$ cat src/rtl/led_phy_tx_pkg.sv
// Shared types and helpers for the LED one-wire transmitter.
// LED_GAMMA_EN selects gamma-2.2 LUT expansion instead of nibble replication.
package led_pkg;

  localparam int LED_WORD_W = 12;
  localparam int LED_BITS   = 24;

  typedef enum logic [2:0] {
    IDLE  = 3'd0,
    FETCH = 3'd1,
    LOAD  = 3'd2,
    BIT   = 3'd3,
    LATCH = 3'd4,
    DONE  = 3'd5
  } led_tx_state_t;

`ifdef LED_GAMMA_EN
  localparam logic [7:0] GAMMA_LUT [16] = '{
    8'd0,   8'd1,   8'd3,   8'd7,   8'd14,  8'd23,  8'd34,  8'd48,
    8'd64,  8'd83,  8'd105, 8'd129, 8'd156, 8'd186, 8'd219, 8'd255
  };
`endif

  function automatic logic [7:0] expand4to8(input logic [3:0] x);
`ifdef LED_GAMMA_EN
    return GAMMA_LUT[x];
`else
    return {x, x};
`endif
  endfunction

endpackage

$ cat src/rtl/led_phy_tx_if.sv
// Frame control and FIFO-read bundle between the fill FSM, the FIFO and the transmitter.
// slave = transmitter side, master = FIFO / fill-FSM side.
interface led_phy_tx_if;
  import led_pkg::*;

  logic                  send_start;
  logic                  fifo_empty;
  logic                  fifo_rd;
  logic [LED_WORD_W-1:0] fifo_rdata;
  logic                  led_dout;
  logic                  busy;
  logic                  done;
  logic                  underflow;

  modport slave (
    input  send_start, fifo_empty, fifo_rdata,
    output fifo_rd, led_dout, busy, done, underflow
  );

  modport master (
    output send_start, fifo_empty, fifo_rdata,
    input  fifo_rd, led_dout, busy, done, underflow
  );

endinterface

$ cat src/rtl/led_phy_tx_bit.sv
// Single NRZ bit timer: high for T1H/T0H cycles of a TBIT-cycle slot.
// Latency: dout valid in the first run cycle after start; bit_done in the last slot cycle.
// Backpressure: none, free-running while run is high.
module led_bit_tx #(
  parameter int TBIT_CYC = 63,
  parameter int T0H_CYC  = 20,
  parameter int T1H_CYC  = 40
) (
  input  logic clk,
  input  logic rstn,
  input  logic start,
  input  logic run,
  input  logic bit_val,
  output logic dout,
  output logic bit_done
);

  localparam int CW = $clog2(TBIT_CYC);

  logic [CW-1:0] cyc_cnt;
  logic [CW-1:0] high_cyc;

  assign high_cyc = bit_val ? CW'(T1H_CYC) : CW'(T0H_CYC);
  assign dout     = run && (cyc_cnt < high_cyc);
  assign bit_done = run && (cyc_cnt == CW'(TBIT_CYC - 1));

  always_ff @(posedge clk or negedge rstn) begin
    if (!rstn) begin
      cyc_cnt <= '0;
    end else if (start) begin
      cyc_cnt <= '0;
    end else if (run) begin
      cyc_cnt <= bit_done ? '0 : cyc_cnt + 1'b1;
    end
  end

endmodule

$ cat src/rtl/led_phy_tx.sv
// Reads LED_NUM {B,G,R} words from the frame FIFO and drives a GRB MSB-first one-wire stream, then latches low.
// Latency: fifo_rd 1 cycle after send_start, first led_dout rise 3 cycles after; 2-cycle gap between LEDs.
// Backpressure: an empty FIFO ends the frame early with sticky underflow; send_start while busy is dropped.
module led_phy_tx
  import led_pkg::*;
#(
  parameter int LED_NUM  = 47,
  parameter int TBIT_CYC = 63,
  parameter int T0H_CYC  = 20,
  parameter int T1H_CYC  = 40,
  parameter int TRST_CYC = 2500
) (
  input  logic            clk,
  input  logic            rstn,
  led_phy_tx_if.slave     bus
);

  if (!(T0H_CYC < T1H_CYC && T1H_CYC < TBIT_CYC)) begin : g_bad_timing
    $error("led_phy_tx: bit timing must satisfy T0H_CYC < T1H_CYC < TBIT_CYC");
  end

  localparam logic [2:0] S_IDLE  = 3'(IDLE);
  localparam logic [2:0] S_FETCH = 3'(FETCH);
  localparam logic [2:0] S_LOAD  = 3'(LOAD);
  localparam logic [2:0] S_BIT   = 3'(BIT);
  localparam logic [2:0] S_LATCH = 3'(LATCH);
  localparam logic [2:0] S_DONE  = 3'(DONE);

  localparam int BW  = $clog2(LED_BITS);
  localparam int LCW = $clog2(LED_NUM + 1);
  localparam int RCW = $clog2(TRST_CYC + 1);

  logic [2:0]          state;
  logic [LED_BITS-1:0] sr;
  logic [BW-1:0]       bit_idx;
  logic [LCW-1:0]      led_cnt;
  logic [RCW-1:0]      lat_cnt;
  logic                underflow_q;
  logic                bit_dout;
  logic                bit_done;

  led_bit_tx #(
    .TBIT_CYC (TBIT_CYC),
    .T0H_CYC  (T0H_CYC),
    .T1H_CYC  (T1H_CYC)
  ) u_bit (
    .clk      (clk),
    .rstn     (rstn),
    .start    (state == S_LOAD),
    .run      (state == S_BIT),
    .bit_val  (sr[LED_BITS-1]),
    .dout     (bit_dout),
    .bit_done (bit_done)
  );

  // Outputs decode straight from state so an async reset drops the line immediately.
  assign bus.fifo_rd   = (state == S_FETCH) && !bus.fifo_empty;
  assign bus.led_dout  = bit_dout;
  assign bus.busy      = (state != S_IDLE);
  assign bus.done      = (state == S_DONE);
  assign bus.underflow = underflow_q;

  always_ff @(posedge clk or negedge rstn) begin
    if (!rstn) begin
      state       <= S_IDLE;
      sr          <= '0;
      bit_idx     <= '0;
      led_cnt     <= '0;
      lat_cnt     <= '0;
      underflow_q <= 1'b0;
    end else begin
      case (state)
        S_IDLE: begin
          if (bus.send_start) begin
            state       <= S_FETCH;
            underflow_q <= 1'b0;
            led_cnt     <= '0;
          end
        end
        S_FETCH: begin
          if (bus.fifo_empty) begin
            state       <= S_LATCH;
            underflow_q <= 1'b1;
            lat_cnt     <= '0;
          end else begin
            state <= S_LOAD;
          end
        end
        S_LOAD: begin
          // Wire order is GRB; the FIFO word is packed {B,G,R}.
          sr      <= {expand4to8(bus.fifo_rdata[7:4]),
                      expand4to8(bus.fifo_rdata[3:0]),
                      expand4to8(bus.fifo_rdata[11:8])};
          bit_idx <= '0;
          state   <= S_BIT;
        end
        S_BIT: begin
          if (bit_done) begin
            sr      <= {sr[LED_BITS-2:0], 1'b0};
            bit_idx <= bit_idx + 1'b1;
            if (bit_idx == BW'(LED_BITS - 1)) begin
              bit_idx <= '0;
              led_cnt <= led_cnt + 1'b1;
              if (led_cnt == LCW'(LED_NUM - 1)) begin
                state   <= S_LATCH;
                lat_cnt <= '0;
              end else begin
                state <= S_FETCH;
              end
            end
          end
        end
        S_LATCH: begin
          if (lat_cnt == RCW'(TRST_CYC - 1)) begin
            state <= S_DONE;
          end else begin
            lat_cnt <= lat_cnt + 1'b1;
          end
        end
        S_DONE:  state <= S_IDLE;
        default: state <= S_IDLE;
      endcase
    end
  end

endmodule

$ cat src/flat_wrapper.sv
// flat-port wrapper written by rule: the top's interface ports become plain ports
module led_phy_tx_flat import led_pkg::*;
#(
  parameter int LED_NUM  = 47,
  parameter int TBIT_CYC = 63,
  parameter int T0H_CYC  = 20,
  parameter int T1H_CYC  = 40,
  parameter int TRST_CYC = 2500
)
  (clk, rstn, bus_send_start, bus_fifo_empty, bus_fifo_rdata, bus_fifo_rd, bus_led_dout, bus_busy, bus_done, bus_underflow);
  led_phy_tx_if bus_i ();
  input  logic clk;
  input  logic rstn;
  input wire logic [$bits(bus_i.send_start)-1:0] bus_send_start;
  input wire logic [$bits(bus_i.fifo_empty)-1:0] bus_fifo_empty;
  input wire logic [$bits(bus_i.fifo_rdata)-1:0] bus_fifo_rdata;
  output wire logic [$bits(bus_i.fifo_rd)-1:0] bus_fifo_rd;
  output wire logic [$bits(bus_i.led_dout)-1:0] bus_led_dout;
  output wire logic [$bits(bus_i.busy)-1:0] bus_busy;
  output wire logic [$bits(bus_i.done)-1:0] bus_done;
  output wire logic [$bits(bus_i.underflow)-1:0] bus_underflow;
  assign bus_i.send_start = bus_send_start;
  assign bus_i.fifo_empty = bus_fifo_empty;
  assign bus_i.fifo_rdata = bus_fifo_rdata;
  assign bus_fifo_rd = bus_i.fifo_rd;
  assign bus_led_dout = bus_i.led_dout;
  assign bus_busy = bus_i.busy;
  assign bus_done = bus_i.done;
  assign bus_underflow = bus_i.underflow;
  led_phy_tx #(.LED_NUM(LED_NUM), .TBIT_CYC(TBIT_CYC), .T0H_CYC(T0H_CYC), .T1H_CYC(T1H_CYC), .TRST_CYC(TRST_CYC)) u_core (.clk(clk), .rstn(rstn), .bus(bus_i));
endmodule
$ cat config.mk
export PLATFORM = ihp-sg13g2
export DESIGN_NAME = led_phy_tx_flat
export DESIGN_NICKNAME = d
export VERILOG_FILES = /design/src/rtl/led_phy_tx_pkg.sv /design/src/rtl/led_phy_tx_if.sv /design/src/rtl/led_phy_tx_bit.sv /design/src/rtl/led_phy_tx.sv /design/src/flat_wrapper.sv
export SDC_FILE = /design/constraint.sdc
export NUM_CORES = 1
export LEC_CHECK = 0
export ABC_AREA = 1
export BUFFER_PORTS_ARGS = -buffer_cell sg13g2_buf_4
export CORE_AREA = 24 24 131 176
export CTS_CLUSTER_SIZE = 5
export DETAILED_ROUTE_END_ITERATION = 8
export DIE_AREA = 0 0 155 200
export GPL_TIMING_DRIVEN = 0
export PLACE_DENSITY = 0.56
export SYNTH_ARGS = -nofsm -noshare
export SYNTH_HDL_FRONTEND = slang
export SYNTH_SLANG_ARGS = --single-unit
$ cat constraint.sdc
create_clock -name clk -period 2.5 [get_ports clk]
set_clock_uncertainty 0.2 [all_clocks]
set_input_delay 0.125 -clock clk [delete_from_list [all_inputs] [get_ports clk]]
set_output_delay 0.125 -clock clk [all_outputs]
set_load 0.02 [all_outputs]
# ---- After elaboration in Yosys (flattened, before gate mapping)
# Index checks and enable logic that the tools add are counted.
dict set report op_classes {
  n_reduce_logical 15
  n_lt_le_gt_ge 1
  n_mux 29
  eq_ne 16
  add_sub_neg 4
}
# op count
set ops {}
lappend ops {{12-bit two-way mux} 5}
lappend ops {{24-bit case mux with 2 select lines} 1}
lappend ops {{6-bit two-way mux} 7}
lappend ops {{12-bit case mux with 3 select lines} 1}
lappend ops {{24-bit two-way mux} 1}
lappend ops {{3-bit two-way mux} 6}
lappend ops {{3-bit case mux with 5 select lines} 1}
lappend ops {{12-bit by 1-bit adder with 12-bit output (second input constant)} 1}
lappend ops {{6-bit by 1-bit adder with 6-bit output (second input constant)} 2}
lappend ops {{12-bit equality test (second input constant)} 1}
lappend ops {{6-bit equality test (second input constant)} 2}
lappend ops {{6-bit case mux with 2 select lines} 1}
lappend ops {{5-bit two-way mux} 2}
lappend ops {{5-bit case mux with 2 select lines} 1}
lappend ops {{2-bit by 1-bit != test with 1-bit output (second input constant)} 4}
lappend ops {{4-bit AND reduction} 2}
lappend ops {{3-bit by 2-bit equality test with 1-bit output (second input constant)} 2}
lappend ops {{3-bit equality test (second input constant)} 2}
lappend ops {{6-bit < comparator} 1}
lappend ops {{2-bit != test (second input constant)} 3}
lappend ops {{6-bit AND reduction} 1}
lappend ops {{2-bit nonzero test} 3}
lappend ops {{3-bit nonzero test} 2}
lappend ops {{5-bit by 1-bit adder with 5-bit output (second input constant)} 1}
lappend ops {{other kinds (9)} 12}
dict set report totals {
  wordCells 72
  in_bits 16
  out_inout_bits 5
  reg_bits 57
}

# ---- Logic depth before layout (Yosys ltp)
# Gate-level depths: netlist (run 1).
dict set report logic_depth {
  ltp_word 5
  depth_mapped 12
  ltp_nobuf 11
}

# ---- By module
# Synthesis (run 1) repeated with hierarchy kept, for this count alone.
dict set report unflattened {
  hier_cells 363
  hier_area_um2 5288.9
}
# mod seq_area_each_um2 cells_each n_inst area_per_inst_um2
set by_module_without_submodules {}
lappend by_module_without_submodules {led_phy_tx 2498.4 312 1 4635.8}
lappend by_module_without_submodules {led_bit_tx 293.9 51 1 653.2}

# ---- Least setup slack after synthesis (run 1)
# OpenSTA, ideal clock, no wires.
dict set report synth_timing {
  kind {register -> register}
  start {register u_core.state[2]}
  end {register u_core.bit_idx[2]}
  path_buffers 1
  slack_ps 1155
  t_required_ps 2175
  synth_period_minus_slack_ps 1345
  path_stages_with_launch 11
  setup_time_ps 125
  arrival_time_ps 1020
  cell_sequence {dfrbpq_1 > inv_4 > nand2_2 > nor2_2 > nand3_1 > nand2_2 > buf_8 > inv_4 > nor3_2 > and2_1 > nor3_2}
}
dict set report synth_via {
  elab_chain_len 4
  word_cells_on_any_way 7
  cone_classes {3 x eq/ne; 1 x mux; 3 x reduce/logical}
}
# item line_no
set synth_rtl {}
lappend synth_rtl {{from (decl)} led_phy_tx.sv:33} ;# logic [2:0] state;
lappend synth_rtl {{from (signal assigned)} led_phy_tx.sv:65} ;# state <= S_IDLE;
lappend synth_rtl {{from (signal assigned)} led_phy_tx.sv:75} ;# state <= S_FETCH;
lappend synth_rtl {{from (signal assigned)} led_phy_tx.sv:82} ;# state <= S_LATCH;
lappend synth_rtl {{3-bit by 2-bit equality test with 1-bit output} {led_phy_tx.sv:50, led_phy_tx.sv:72}}
lappend synth_rtl {{1-bit logical AND} led_phy_tx_bit.sv:25} ;# assign bit_done = run && (cyc_cnt == CW'(TBIT_CYC - 1));
lappend synth_rtl {{2-bit by 1-bit != test with 1-bit output (no source line)} n/a}
lappend synth_rtl {{2-bit AND reduction (no source line)} n/a}
lappend synth_rtl {{to (signal assigned)} led_phy_tx.sv:100} ;# bit_idx <= bit_idx + 1'b1;
lappend synth_rtl {{to (decl)} led_phy_tx.sv:35} ;# logic [BW-1:0] bit_idx;
# Several ways; a longest one is shown, not always the timed one.
# A chain may end at the register's enable or synchronous reset.

# ---- Worst setup path after layout (run 1)
dict set report layout_timing {
  start {register u_core.state[2]}
  end {output port bus_led_dout}
}
dict set report layout_via {
  elab_chain_len 2
}
# item line_no
set layout_rtl {}
lappend layout_rtl {{3-bit by 2-bit equality test with 1-bit output} led_phy_tx.sv:50} ;# .run (state == S_BIT),
lappend layout_rtl {{1-bit logical AND} led_phy_tx_bit.sv:24} ;# assign dout = run && (cyc_cnt < high_cyc);
lappend layout_rtl {{to (decl)} flat_wrapper.sv:18} ;# output wire logic [$bits(bus_i.led_dout)-1:0] bus_led_dout;
# Every way passes these cells.

==> results.md, run 1 <==
Drt:
- The count of nets left with antenna violations after detail routing is 0.
- After detailed routing, the number of vias per cell comes to 5.72.
- The detailed-router iteration count before antenna repair is 4.
- Across all layers, the routed design uses 2,625 vias.
- The final wirelength is between 10,000 and 15,000 µm.
- The DRC violations left is 0.
- The number of DRC markers after the initial detailed-route iteration is 103.
- Dividing the detail-routed wire length by the instance count gives ~22 µm.

Clock tree:
- The number of clock sinks is 57.
- Once the clock tree was built, the resizer swapped 0 gates to a different size.
- The number of buffers between clock root and the deepest sink is 2.
- The clock reaches the later pin of the worst-skew pair after roughly 0.29 ns.
- TritonCTS built the clock tree.
- After clock tree synthesis, the clock-pin slew on the worst setup and hold paths is ~0.030 ns.
- In this run the clock root is driven by a sg13g2_buf_8.
- The number of clock buffers added by TritonCTS is 17.
- The count of H-tree levels built during CTS is 4.

Setup path:
- The worst setup path is captured at an output port.
- STA classifies the critical path startpoint as a flip-flop.
- The cell at the slowest stage of the critical path is sg13g2_dfrbpq_1.
- Traced cell by cell, the critical path runs through inv_4, nand2_2, nor2_2, buf_1, inv_2, buf_8, buf_1, buf_1, a21oi_1, buf_4.
- In this design, the stage delay of the slowest critical-path cell is around 0.22 ns.
- Counting stages on the worst path, the most repeated cell is sg13g2_buf_1.
- The worst setup path is of the flip-flop to output port kind.
- The kind of cell adding the most delay to the critical path is buffers and inverters.
- The required time of the worst setup path is about 2.2 ns.
- The critical path buffer and inverter count is 7.
- The arrival time at the worst endpoint is approximately 1.6 ns.
- The maximum net fanout on the critical path is 8.

Synth:
- For this run, the number of Yosys warnings is 1.
- After synthesis, the cell types taking the most area are sg13g2_dfrbpq_1, sg13g2_o21ai_1, sg13g2_nand2_1.
- Summing the areas of all xor and xnor instances in the mapped netlist gives under 10% of the synthesized area.
- After synthesis, flip-flops and latches occupy between 50% and 60% of the total area.
- The number of nets produced by synthesis is 393.
- In the synthesized netlist, mux cells make up less than 1% of the area.
- By instance count, the leading cell after synthesis is sg13g2_nand2_1.
- The post-synthesis simple-gate area fraction is 25.0%.
- The synthesized area per cell is 14.4 µm².
- Summing every instance area after synthesis gives between 0.005 and 0.006 mm².
- The leading area contributor after synthesis is sg13g2_dfrbpq_1.
- The most used flip-flop cell after synthesis is sg13g2_dfrbpq_1.
- The cell count after synthesis came out at between 300 and 400.
- The count of state elements after synthesis is 57.
- The dominant combinational cell family by area after synthesis is simple AND/OR/NAND/NOR gates.
- After synthesis, the most frequently instantiated cells are sg13g2_nand2_1, sg13g2_o21ai_1, sg13g2_dfrbpq_1.
- In this run the biggest area consumer among cell types represents 51.4% of the synthesized area.
- The number of unique standard cell types used by synthesis is 29.
- Summing the areas of all compound-gate instances in the mapped netlist gives a little over an eighth of the synthesized area.

Min path:
- In this run the worst hold path is classified as flip-flop to flip-flop.

Global routing:
- The overall global routing resource usage is between 4 and 5%.
- The final global-route overflow total is 0.
- The initial antenna violation count came to 0.
- Entering global routing, the biggest net connects 17 pins.
- The first global-routing pass estimated ~16,000 µm of wire.
- The number of global-route vias before repair was approximately 2,700.

STA:
- The number of failing hold endpoints at the final stage is 0.
- The portion of the clock cycle consumed by the worst path in the final layout is about 80%.
- Headroom to the max-slew limit came out at between 80 and 90%.
- The number of pins exceeding their max-slew limit in the final report is 0.
- The number of max-fanout violations in the final report was 1.
- Timing would allow up to 0.513 GHz.
- The final setup TNS is 0 ns.
- Setup repair after global routing left no endpoint under its margin.
- The clock period could shrink to a little under 2 ns.
- In the post-route analysis, the smallest setup slack over all paths is 0.549 ns.
- For the pin with the worst max-slew slack, the measured transition is around 0.32 ns.
- The total setup violations reported at the end of the flow is 0.

Die:
- The die is 155 µm wide.
- The cell row count is 39.
- The vertical die dimension is 200 µm.
- The number of tap cells added at floorplan is 0.
- 21 I/O pins were placed.
- The die area is approximately 0.031 mm².
- The floorplan step defined a core boundary enclosing 0.0157 mm².
- The initial utilization of the core area, before any placement, comes to roughly a third.

Run status:
- The run finished, with violations left.
- The checks that failed: fanout limit.

Flow run:
- The number of max-cap violations is 0.

Layout:
- The fraction of final layout cells sized beyond drive strength 1 is 13.3%.
- From synthesis to final layout, the design area changed by 27.6%.
- The number of antenna repair diodes is 0.
- At the end of the flow the core is filled with cells to between 40% and 50%.
- The final layout contains 470 nets.

Pwr:
- The static leakage is between 0.5 and 0.6 µW.
- After layout, the design draws a total of 2510 µW.
- The worst-case IR drop observed on VDD is between 3 and 4 mV.
- The total power per unit cell area is 362 mW/mm².

Placed design:
- At the end of routability-driven placement, the weighted congestion stood at approximately 0.5.
- Timing analysis after detailed placement gives a worst setup slack of between 0.6 and 0.7 ns.
- The count of buffers added on input and output ports is 20.
- The wire-length estimate of the detail-placed layout is slightly below 8000 µm.
## report_power, final
group / total (µW) / internal (µW) / switching [µW]
Clock: 1310 / 963 / 351
Sequential: 1140 / 1140 / 0.265
Combinational: 47.4 / 27.9 / 19.5
Total: 2510 / 2140 / 371
## sequential cells by signal, summed over array words and instances (netlist names)
name and count:
u_core.led_cnt 6, u_core.lat_cnt 12, u_core.u_bit.cyc_cnt 6, u_core.sr 24, u_core.state 3, u_core.bus.underflow 1
u_core.bit_idx 5
## worst register-to-register path, stage by stage, from the launching register on
cell and delay, ns:
sg13g2_dfrbpq_1 0.22, sg13g2_inv_4 0.05, sg13g2_nand2_2 0.07, sg13g2_nor2_2 0.08
sg13g2_buf_1 0.21, sg13g2_nand3_1 0.28, sg13g2_nand2_2 0.08, sg13g2_buf_8 0.10
sg13g2_buf_4 0.10, sg13g2_buf_1 0.20, sg13g2_nand3b_1 0.13, sg13g2_o21ai_1 0.06
## path summary, 6_finish.rpt
kind	start	end	slack [ns]	depth (start not counted)
max in group asynchronous	rstn	u_core.sr[5]$_DFFE_PN0P_	1.16	5
worst max-delay path	u_core.state[2]$_DFFE_PN0P_	bus_led_dout	0.55	10
worst min register to register	u_core.sr[21]$_DFFE_PN0P_	u_core.sr[21]$_DFFE_PN0P_	0.10	2
min in group asynchronous	rstn	u_core.sr[23]$_DFFE_PN0P_	0.32	3
worst max register to register	u_core.state[2]$_DFFE_PN0P_	u_core.bit_idx[4]$_DFFE_PN0P_	0.59	11
worst min-delay path	u_core.sr[21]$_DFFE_PN0P_	u_core.sr[21]$_DFFE_PN0P_	0.10	2
## stage by stage
| stage | std cells | hold slack [ns] | area, µm² |
|---|---|---|---|
| after detailed placement | 419 | 0.0965 | 5880 |
| after global placement | 397 | 0.0931 | 5720 |
| after global routing | 459 | 0.121 | 6930 |
| final | 459 | 0.105 | 6930 |
| after CTS | 459 | 0.106 | 6930 |
| after floorplan | 377 | 0.0220 | 5430 |
## cell type report
cell class	count	area (µm²)
clock buffers	17	749
clock inverters	7	38.1
multi-input cells	250	2170
inverters	60	348
fillers	956	8780
flip-flops and latches	57	2790
repair buffers	58	711
plain buffers	10	120
## logic make-up after synthesis
group	count (synthesis)
AOI/OAI and AO/OA	78
xor gates and xnor gates	4
buffers and inverters	70
DFF	57
muxes	2
and+or+nand+nor	166
## placed cells by master (no fill, tap or decap), types with 16 or more instances in the layout
master	n
sg13g2_buf_1	25
sg13g2_nor2_1	28
sg13g2_buf_16	16
sg13g2_o21ai_1	64
sg13g2_dlygate4sd3_1	16
sg13g2_dfrbpq_1	57
sg13g2_buf_4	21
sg13g2_nand2_1	76
sg13g2_inv_1	61
sg13g2_nand3_1	24
## metal layers
layer	global-route usage [%]	up-vias	wire, µm
Metal2	12.6	1161	5870
Metal3	7.13	43	4190
Metal4	0.0148	0	229
Metal5	0	-	0
Metal1	-	1421	-
## timing repair
action | CTS | global route
setup buffers | 0 | 0
hold buffers | 16 | 0
endpoints found under the hold margin | 31 | 0
Power figures use the tool's default switching activity.
==> inputs of run 2 (changes only) <==
- PLACE_DENSITY: 0.56 -> 0.58
- clock period: 2.5 -> 1.7 ns (I/O delays scaled with it)
==> results.md, run 2 (synthesized netlist as in run 1, its figures left out) <==
Run status:
- The flow ran to the end, but the final reports show violations.
- The final reports fail on fanout limit.

Drt:
- After detailed routing, the average wire length per cell comes to about 22 µm.
- Once detail routing completed, the nets flagged for antenna violations numbered 0.
- Across all layers, the routed design uses between 2,000 and 3,000 vias.
- Summed over all nets, wire length on Metal4 after detailed routing comes to between 300 and 400 µm.
- The number of DRC markers after the initial detailed-route iteration is between 150 and 200.
- Wire segments on Metal3 add up to 4250 µm in the final route.
- The final wirelength is ~11,000 µm.
- The first detailed-routing pass ran for 4 iterations.
- After detailed routing, the number of remaining DRC violations is 0.
- After detailed routing, the number of vias per cell comes to roughly 5.7.
- The sum of routed wire segments on Metal2 is a little under 6000 µm.

Setup path:
- The required time of the worst setup path is ~1.7 ns.
- The critical path starts at u_core.state[2]$_DFFE_PN0P_.
- The kind of cell adding the most delay to the critical path is buffers and inverters.
- The critical path startpoint category is a flip-flop.
- Walking the worst path, the cells encountered are inv_4, nand2_2, nor2_2, buf_1, buf_1, buf_1, buf_1, buf_1, buf_1, buf_1, buf_2, buf_1, buf_1, buf_1, buf_1, nand3_1, nand3_1.
- The most prevalent standard cell on the critical path is sg13g2_buf_1.
- The cell at the slowest stage of the critical path is sg13g2_dfrbpq_2.
- The sort of element at the end of the critical path is a flip-flop.
- The launch instance of the worst register-to-register path is u_core.state[2]$_DFFE_PN0P_.
- The critical path start-end classification is flip-flop to flip-flop.
- The maximum net fanout on the critical path is 4.
- The arrival time at the worst endpoint is between 1.5 and 2 ns.
- The critical path buffer and inverter count is 13.
- The delay of the slowest cell on the worst path is ~0.2 ns.

Die:
- After floorplanning, the core was divided into 39 placement rows.
- The vertical die dimension is ~200 µm.
- For this configuration, the core starts out at a cell density of about a third.
- 21 I/O pins were placed.
- The floorplan step defined a die boundary enclosing 0.0310 mm².
- The flow inserted 0 tap cells.
- The core area is roughly 0.016 mm².
- The die is between 150 and 200 µm wide.

Global routing:
- The final global-route overflow total is 0.
- The overall global routing resource usage is about 4.9%.
- The first-pass GRT wire length is 17,100 µm.
- The number of global-route vias before repair came to around 2,800.
- The maximum number of pins on one net before global-route repair is 17.
- The initial antenna violation count was 0.

Layout:
- The leading cell type in the layout, fill and taps excluded is sg13g2_nand2_1.
- The number of antenna repair diodes is 0.
- The largest registers in the layout are u_core.sr: 24 flops, u_core.lat_cnt: 12 flops.
- In the layout the commonest cells are sg13g2_nand2_1, sg13g2_o21ai_1, sg13g2_inv_1.
- Measured on the finished design, the core utilization comes to between 40% and 50%.
- The top register by number of flip-flops is u_core.sr.
- The area growth from synthesis to final layout is 32.8%.
- The register with the most flip-flops in the layout has 24 of them.
- The fraction of final layout cells sized beyond drive strength 1 is between 10% and 20%.
- At the end of the flow, the number of nets in the layout was between 400 and 500.

Pwr:
- The highest ir drop seen on vdd is between 9 and 10 mV.
- After layout, the design draws a total of between 3000 and 4000 µW.
- The total power per unit cell area is a little over 500 mW/mm².
- The static leakage is ~0.6 µW.

STA:
- Setup violations remaining at the end of the flow were counted as 0.
- The slew at the pin closest to its max-slew limit is about 0.31 ns.
- The fmax is 0.617 GHz.
- The number of failing hold endpoints at the final stage is 0.
- The portion of the clock cycle consumed by the worst path in the final layout is 95.3%.
- The number of max-fanout violations in the final report is 1.
- The number of pins exceeding their max-slew limit in the final report is 0.
- Setup slack closes at approximately 0.079 ns.
- The routed design could run at a clock period as short as about 1.6 ns.
- Setup repair after global routing could not meet its margin everywhere.
- The relative slew slack is between 80% and 90%.

Clock tree:
- The cell sitting at the root of the clock tree is a sg13g2_buf_8.
- The longest clock path from root to sink contains 2 buffers.
- The number of clock sinks is 57.
- For the worst-skew pair, the clock arrives at the later sink with an insertion delay of slightly below 0.3 ns.
- Buffers inserted during clock tree synthesis total 17.
- TritonCTS built the clock tree.
- The H-tree generated during clock tree synthesis spans 4 levels.
- The clock slew seen by the registers of the worst setup and hold paths is ~0.030 ns.

Placed design:
- OpenSTA, run right after detailed placement, puts the worst setup slack at -0.344 ns.
- The final weighted congestion of routability-driven global placement is around 0.46.
- The half-perimeter wire length after detailed placement is ~7700 µm.
- Input and output buffers added on the ports amount to 20.

Min path:
- The worst hold path belongs to the class flip-flop to flip-flop.
- The startpoint of the most critical hold path is u_core.sr[20]$_DFFE_PN0P_.

Flow run:
- The number of max-cap violations is 0.
## run 2: cell types whose count changed in the layout (fill, tap and decap cells not counted), moves of 2 or more
cell and delta:
sg13g2_buf_1 +18, sg13g2_buf_8 +5, sg13g2_buf_2 +3, sg13g2_dfrbpq_1 -2, sg13g2_dfrbpq_2 +2
## run 2: final timing paths
path / to / slack, ns / cells after the start
max in group asynchronous: u_core.sr[4]$_DFFE_PN0P_ / 0.50 / 5
max: u_core.sr[4]$_DFFE_PN0P_ / 0.08 / 17
max reg2reg: u_core.sr[4]$_DFFE_PN0P_ / 0.08 / 17
min: u_core.sr[20]$_DFFE_PN0P_ / 0.11 / 2
min in group asynchronous: u_core.u_bit.cyc_cnt[1]$_DFFE_PN0P_ / 0.29 / 3
min reg2reg: u_core.sr[20]$_DFFE_PN0P_ / 0.11 / 2
## run 2: metal layers
metal   global-route usage, %  vias to the layer above  share of wire (%)
Metal3                   7.42                       50                 40
Metal4                  0.237                        0                3.4
Metal5                      0                        -                  0
Metal1                      -                     1467                  -
Metal2                   12.7                     1252                 56
## run 2: tightest hold or removal path: stages (launching register included)
cell	delay, ns
sg13g2_dfrbpq_1	0.16
sg13g2_inv_1	0.04
sg13g2_o21ai_1	0.06
## run 2: repair_timing
action                     in CTS  in global routing
hold endpoints to repair       30                  0
pin swaps                       2                  4
setup endpoints to repair      46                 28
resized for setup              16                  5
hold buffers                   16                  0
setup buffers                  15                 13
## run 2: stage by stage
stage	hold WS [ns]	cell area, µm²	instances	setup TNS [ns]
after floorplan	-0.0180	5430	377	0
after global placement	0.0785	5720	397	0
after detailed placement	0.0861	5880	419	-7.28
after CTS	0.106	7120	474	0
after global routing	0.118	7220	485	-0.0305
final	0.105	7220	485	0
## run 2: layout make-up
type / count / area [µm²]
inverters: 60 / 348
fillers: 935 / 8490
flip-flops and latches: 57 / 2800
clock inverters: 7 / 38.1
multi-input cells: 250 / 2180
repair buffers: 84 / 971
clock buffers: 17 / 749
plain buffers: 10 / 136
## run 2: where the power goes
part           internal [µW]  total, µW  switching [µW]
Sequential              1680       1680           0.380
Combinational           41.0       68.7            27.7
Clock                   1420       1930             513
Total                   3140       3680             541
==> inputs of run 3 (changes only) <==
- CORE_AREA: 24 24 131 176 -> 18 18 151 141
- DIE_AREA: 0 0 155 200 -> 0 0 169 159
==> results.md, run 3 (synthesized netlist as in run 1, its figures left out) <==
Drt:
- The total length of routed Metal4 wires is between 200 and 300 µm.
- The detailed router put a total of 5620 µm of wire on Metal2.
- The count of nets left with antenna violations once routing finished came out at 0.
- After detailed routing, the average wire length per cell comes to 20.9 µm.
- The detailed-route via count is about 2,700.
- The detailed-route vias per instance is approximately 5.7.
- The length of routed Metal3 wiring is roughly 4200 µm.
- The detailed router finished its first iteration with 126 violations.
- For this block, the routed nets add up to slightly above 10,000 µm of wire.
- The detailed-router iteration count before antenna repair is 4.
- The DRC violations left is 0.

Setup path:
- The maximum net fanout on the critical path is 4.
- The critical path buffer and inverter count is 9.
- The cell family contributing the most delay on the critical path is buffers and inverters.
- For this design, the slowest cell found on the critical path is sg13g2_dfrbpq_2.
- The sort of element at the end of the critical path is an output port.
- The critical path start-end classification is flip-flop to output port.
- Counting cells, the worst reg-to-reg path comes to 14.
- The setup check on the worst reg-to-reg path leaves a slack of approximately 0.075 ns.
- The arrival time at the worst endpoint is 1.34 ns.
- The required time of the worst setup path is about 1.4 ns.
- The delay of the slowest cell on the worst path is around 0.21 ns.
- The critical path startpoint category is a flip-flop.
- The most numerous cell type found on the critical path is sg13g2_buf_16.
- The launch point of the critical path is u_core.state[2]$_DFFE_PN0P_.
- The endpoint identified for the worst register-to-register timing path is u_core.sr[6]$_DFFE_PN0P_.
- The critical path goes through inv_4, nand2_2, nor2_2, buf_2, buf_8, inv_8, buf_16, buf_16, buf_16, buf_16, a21oi_2, buf_8.
- The launch instance of the worst register-to-register path is u_core.state[2]$_DFFE_PN0P_.

Run status:
- The run finished, with violations left.
- The final reports fail on fanout limit.

Clock tree:
- The number of buffers created by CTS is 17.
- The number of buffers between clock root and the deepest sink is 2.
- Clock-pin slew was measured on the worst setup and hold paths at approximately 0.03 ns.
- The root buffer cell chosen for the clock tree is sg13g2_buf_4.
- The later-pin clock latency in the skew report is around 0.33 ns.
- The tree built by TritonCTS fans out to 57 sinks.
- The count of H-tree levels built during CTS is 4.
- The clock tree from TritonCTS is built.

STA:
- The final setup TNS is 0 ns.
- In this run the tightest slew margin relative to its limit is just under 90%.
- After layout, the worst setup slack is ~0.075 ns.
- The portion of the clock cycle consumed by the worst path in the final layout is between 90% and 100%.
- The number of failing hold endpoints at the final stage is 0.
- The final critical-path required period is between 1.5 and 2 ns.
- The number of pins exceeding their max-slew limit in the final report is 0.
- The fmax is 0.615 GHz.
- The number of max-fanout violations in the final report came to 1.
- The slew at the pin closest to its max-slew limit is 0.315 ns.
- Setup repair after global routing could not meet its margin everywhere.
- Setup violations remaining at the end of the flow were counted as 0.

Pwr:
- The analysis attributes to cell leakage a power of 0.611 µW.
- In this run the power density over the cells is slightly above 400 mW/mm².
- The highest ir drop seen on vdd is 3.30 mV.
- Overall power consumption after layout is estimated at 2880 µW.

Min path:
- The path with the worst hold slack has its endpoint at u_core.sr[12]$_DFFE_PN0P_.
- The hold path depth is 2.
- The worst hold path begins at u_core.sr[12]$_DFFE_PN0P_.
- The class of the worst hold path is flip-flop to flip-flop.

Die:
- The die area is 0.0269 mm².
- The vertical die dimension is ~160 µm.
- The width of the chip is 169 µm.
- The number of I/O pins is 21.
- The core area is 0.0160 mm².
- The flow inserted 0 tap cells.
- The initial cell density of the core is about a third.
- The cell row count is 32.

Flow run:
- The number of max-cap violations is 0.

Global routing:
- The number of global-route vias before repair came to 2,716.
- The overall global routing resource usage is 5.39%.
- The first-pass GRT wire length is ~16,000 µm.
- The initial antenna violation count was 0.
- For this run the aggregate overflow at the end of global routing stands at 0.
- Entering global routing, the biggest net connects 17 pins.

Layout:
- The final layout contains 495 nets.
- Excluding fillers, the count of instances in the completed layout stands at ~480.
- Of the cells placed in the final design, the portion with a size suffix greater than 1 is 15.3%.
- The top register by number of flip-flops is u_core.sr.
- The library cells used most frequently in the layout, excluding fill and tap cells, are sg13g2_nand2_1, sg13g2_o21ai_1, sg13g2_inv_1.
- The combined flip-flop and latch cell area is about 0.0028 mm².
- The area growth from synthesis to final layout is 28.3%.
- Cells fill between 40% and 50% of the core in the end.
- The leading cell type in the layout, fill and taps excluded is sg13g2_nand2_1.
- In the final layout, the registers with the most flip-flops are u_core.sr: 24 flops, u_core.lat_cnt: 12 flops.
- The register with the most flip-flops in the layout has 24 of them.
- Summing all multi-input logic gate instances after layout gives 0.00218 mm².
- The number of filler instances in the final layout is 986.
- The number of antenna repair diodes is 0.

Placed design:
- The worst slack after detailed placement is -0.144 ns.
- The number of buffers inserted by port buffering is 20.
- The placed cell count is about 420.
- The congestion estimate from routability-driven global placement came to roughly 0.44.
- The half-perimeter wire length after detailed placement is 7250 µm.
-- run 3: cell count changes in the layout (fill, tap and decap cells not counted), sizes merged --
cell  change
buf       -1
-- run 3: through the flow --
stage	area, µm²	hold WS (ns)
final	6970	0.105
after global routing	6970	0.119
after CTS	6720	0.107
after detailed placement	5880	0.0848
after global placement	5720	0.0817
after floorplan	5430	-0.0180
-- run 3: power by group --
| group | switching, µW | internal [µW] |
|---|---|---|
| combinational | 28.2 | 40.9 |
| sequential | 0.417 | 1680 |
| clock | 407 | 720 |
| total | 436 | 2440 |
-- run 3: worst reg2reg max path, stage by stage, from the launching register on --
cell,delay [ns]
sg13g2_dfrbpq_2,0.21
sg13g2_inv_4,0.03
sg13g2_nand2_2,0.03
sg13g2_nor2_2,0.04
sg13g2_buf_2,0.08
sg13g2_buf_8,0.08
sg13g2_inv_8,0.03
sg13g2_buf_16,0.06
sg13g2_buf_16,0.06
sg13g2_buf_1,0.11
sg13g2_buf_1,0.21
sg13g2_nand2_1,0.13
sg13g2_o21ai_1,0.07
sg13g2_nand2_1,0.07
sg13g2_o21ai_1,0.06
-- run 3: final cells by class --
cell class	count	area share (%)
Buffer	10	2.58
Clock inverter	7	0.547
Sequential cell	57	40.1
Clock buffer	17	5.62
Multi-Input combinational cell	250	31.3
Timing Repair Buffer	83	14.6
Inverter	60	5.21
-- run 3: routing by layer --
metal | track usage [%] | share of wire (%) | up-vias
Metal1 | - | - | 1469
Metal4 | 0.0502 | 2.6 | 2
Metal3 | 8.20 | 42 | 53
Metal5 | 0 | 0.020 | -
Metal2 | 13.9 | 56 | 1223
-- run 3: timing repair --
item / in CTS / in global routing
setup buffers: 14 / 15
hold buffers: 16 / 0
gates resized for setup: 12 / 17
endpoints found under the setup margin: 43 / 25
pin swaps: 1 / 3
cloned: 0 / 0
hold endpoints to repair: 35 / 0
-- run 3: worst max path at each step --
stage | to | slack, ns | cells after the start
global placement | u_core.lat_cnt[6]$_DFFE_PN0P_ | 0.08 | 11
global route | u_core.bit_idx[4]$_DFFE_PN0P_ | -0.03 | 15
floorplan | u_core.bit_idx[2]$_DFFE_PN0P_ | 0.35 | 10
finish | bus_led_dout | 0.08 | 12
CTS | bus_led_dout | 0.009 | 11
detailed placement | u_core.lat_cnt[7]$_DFFE_PN0P_ | -0.14 | 13
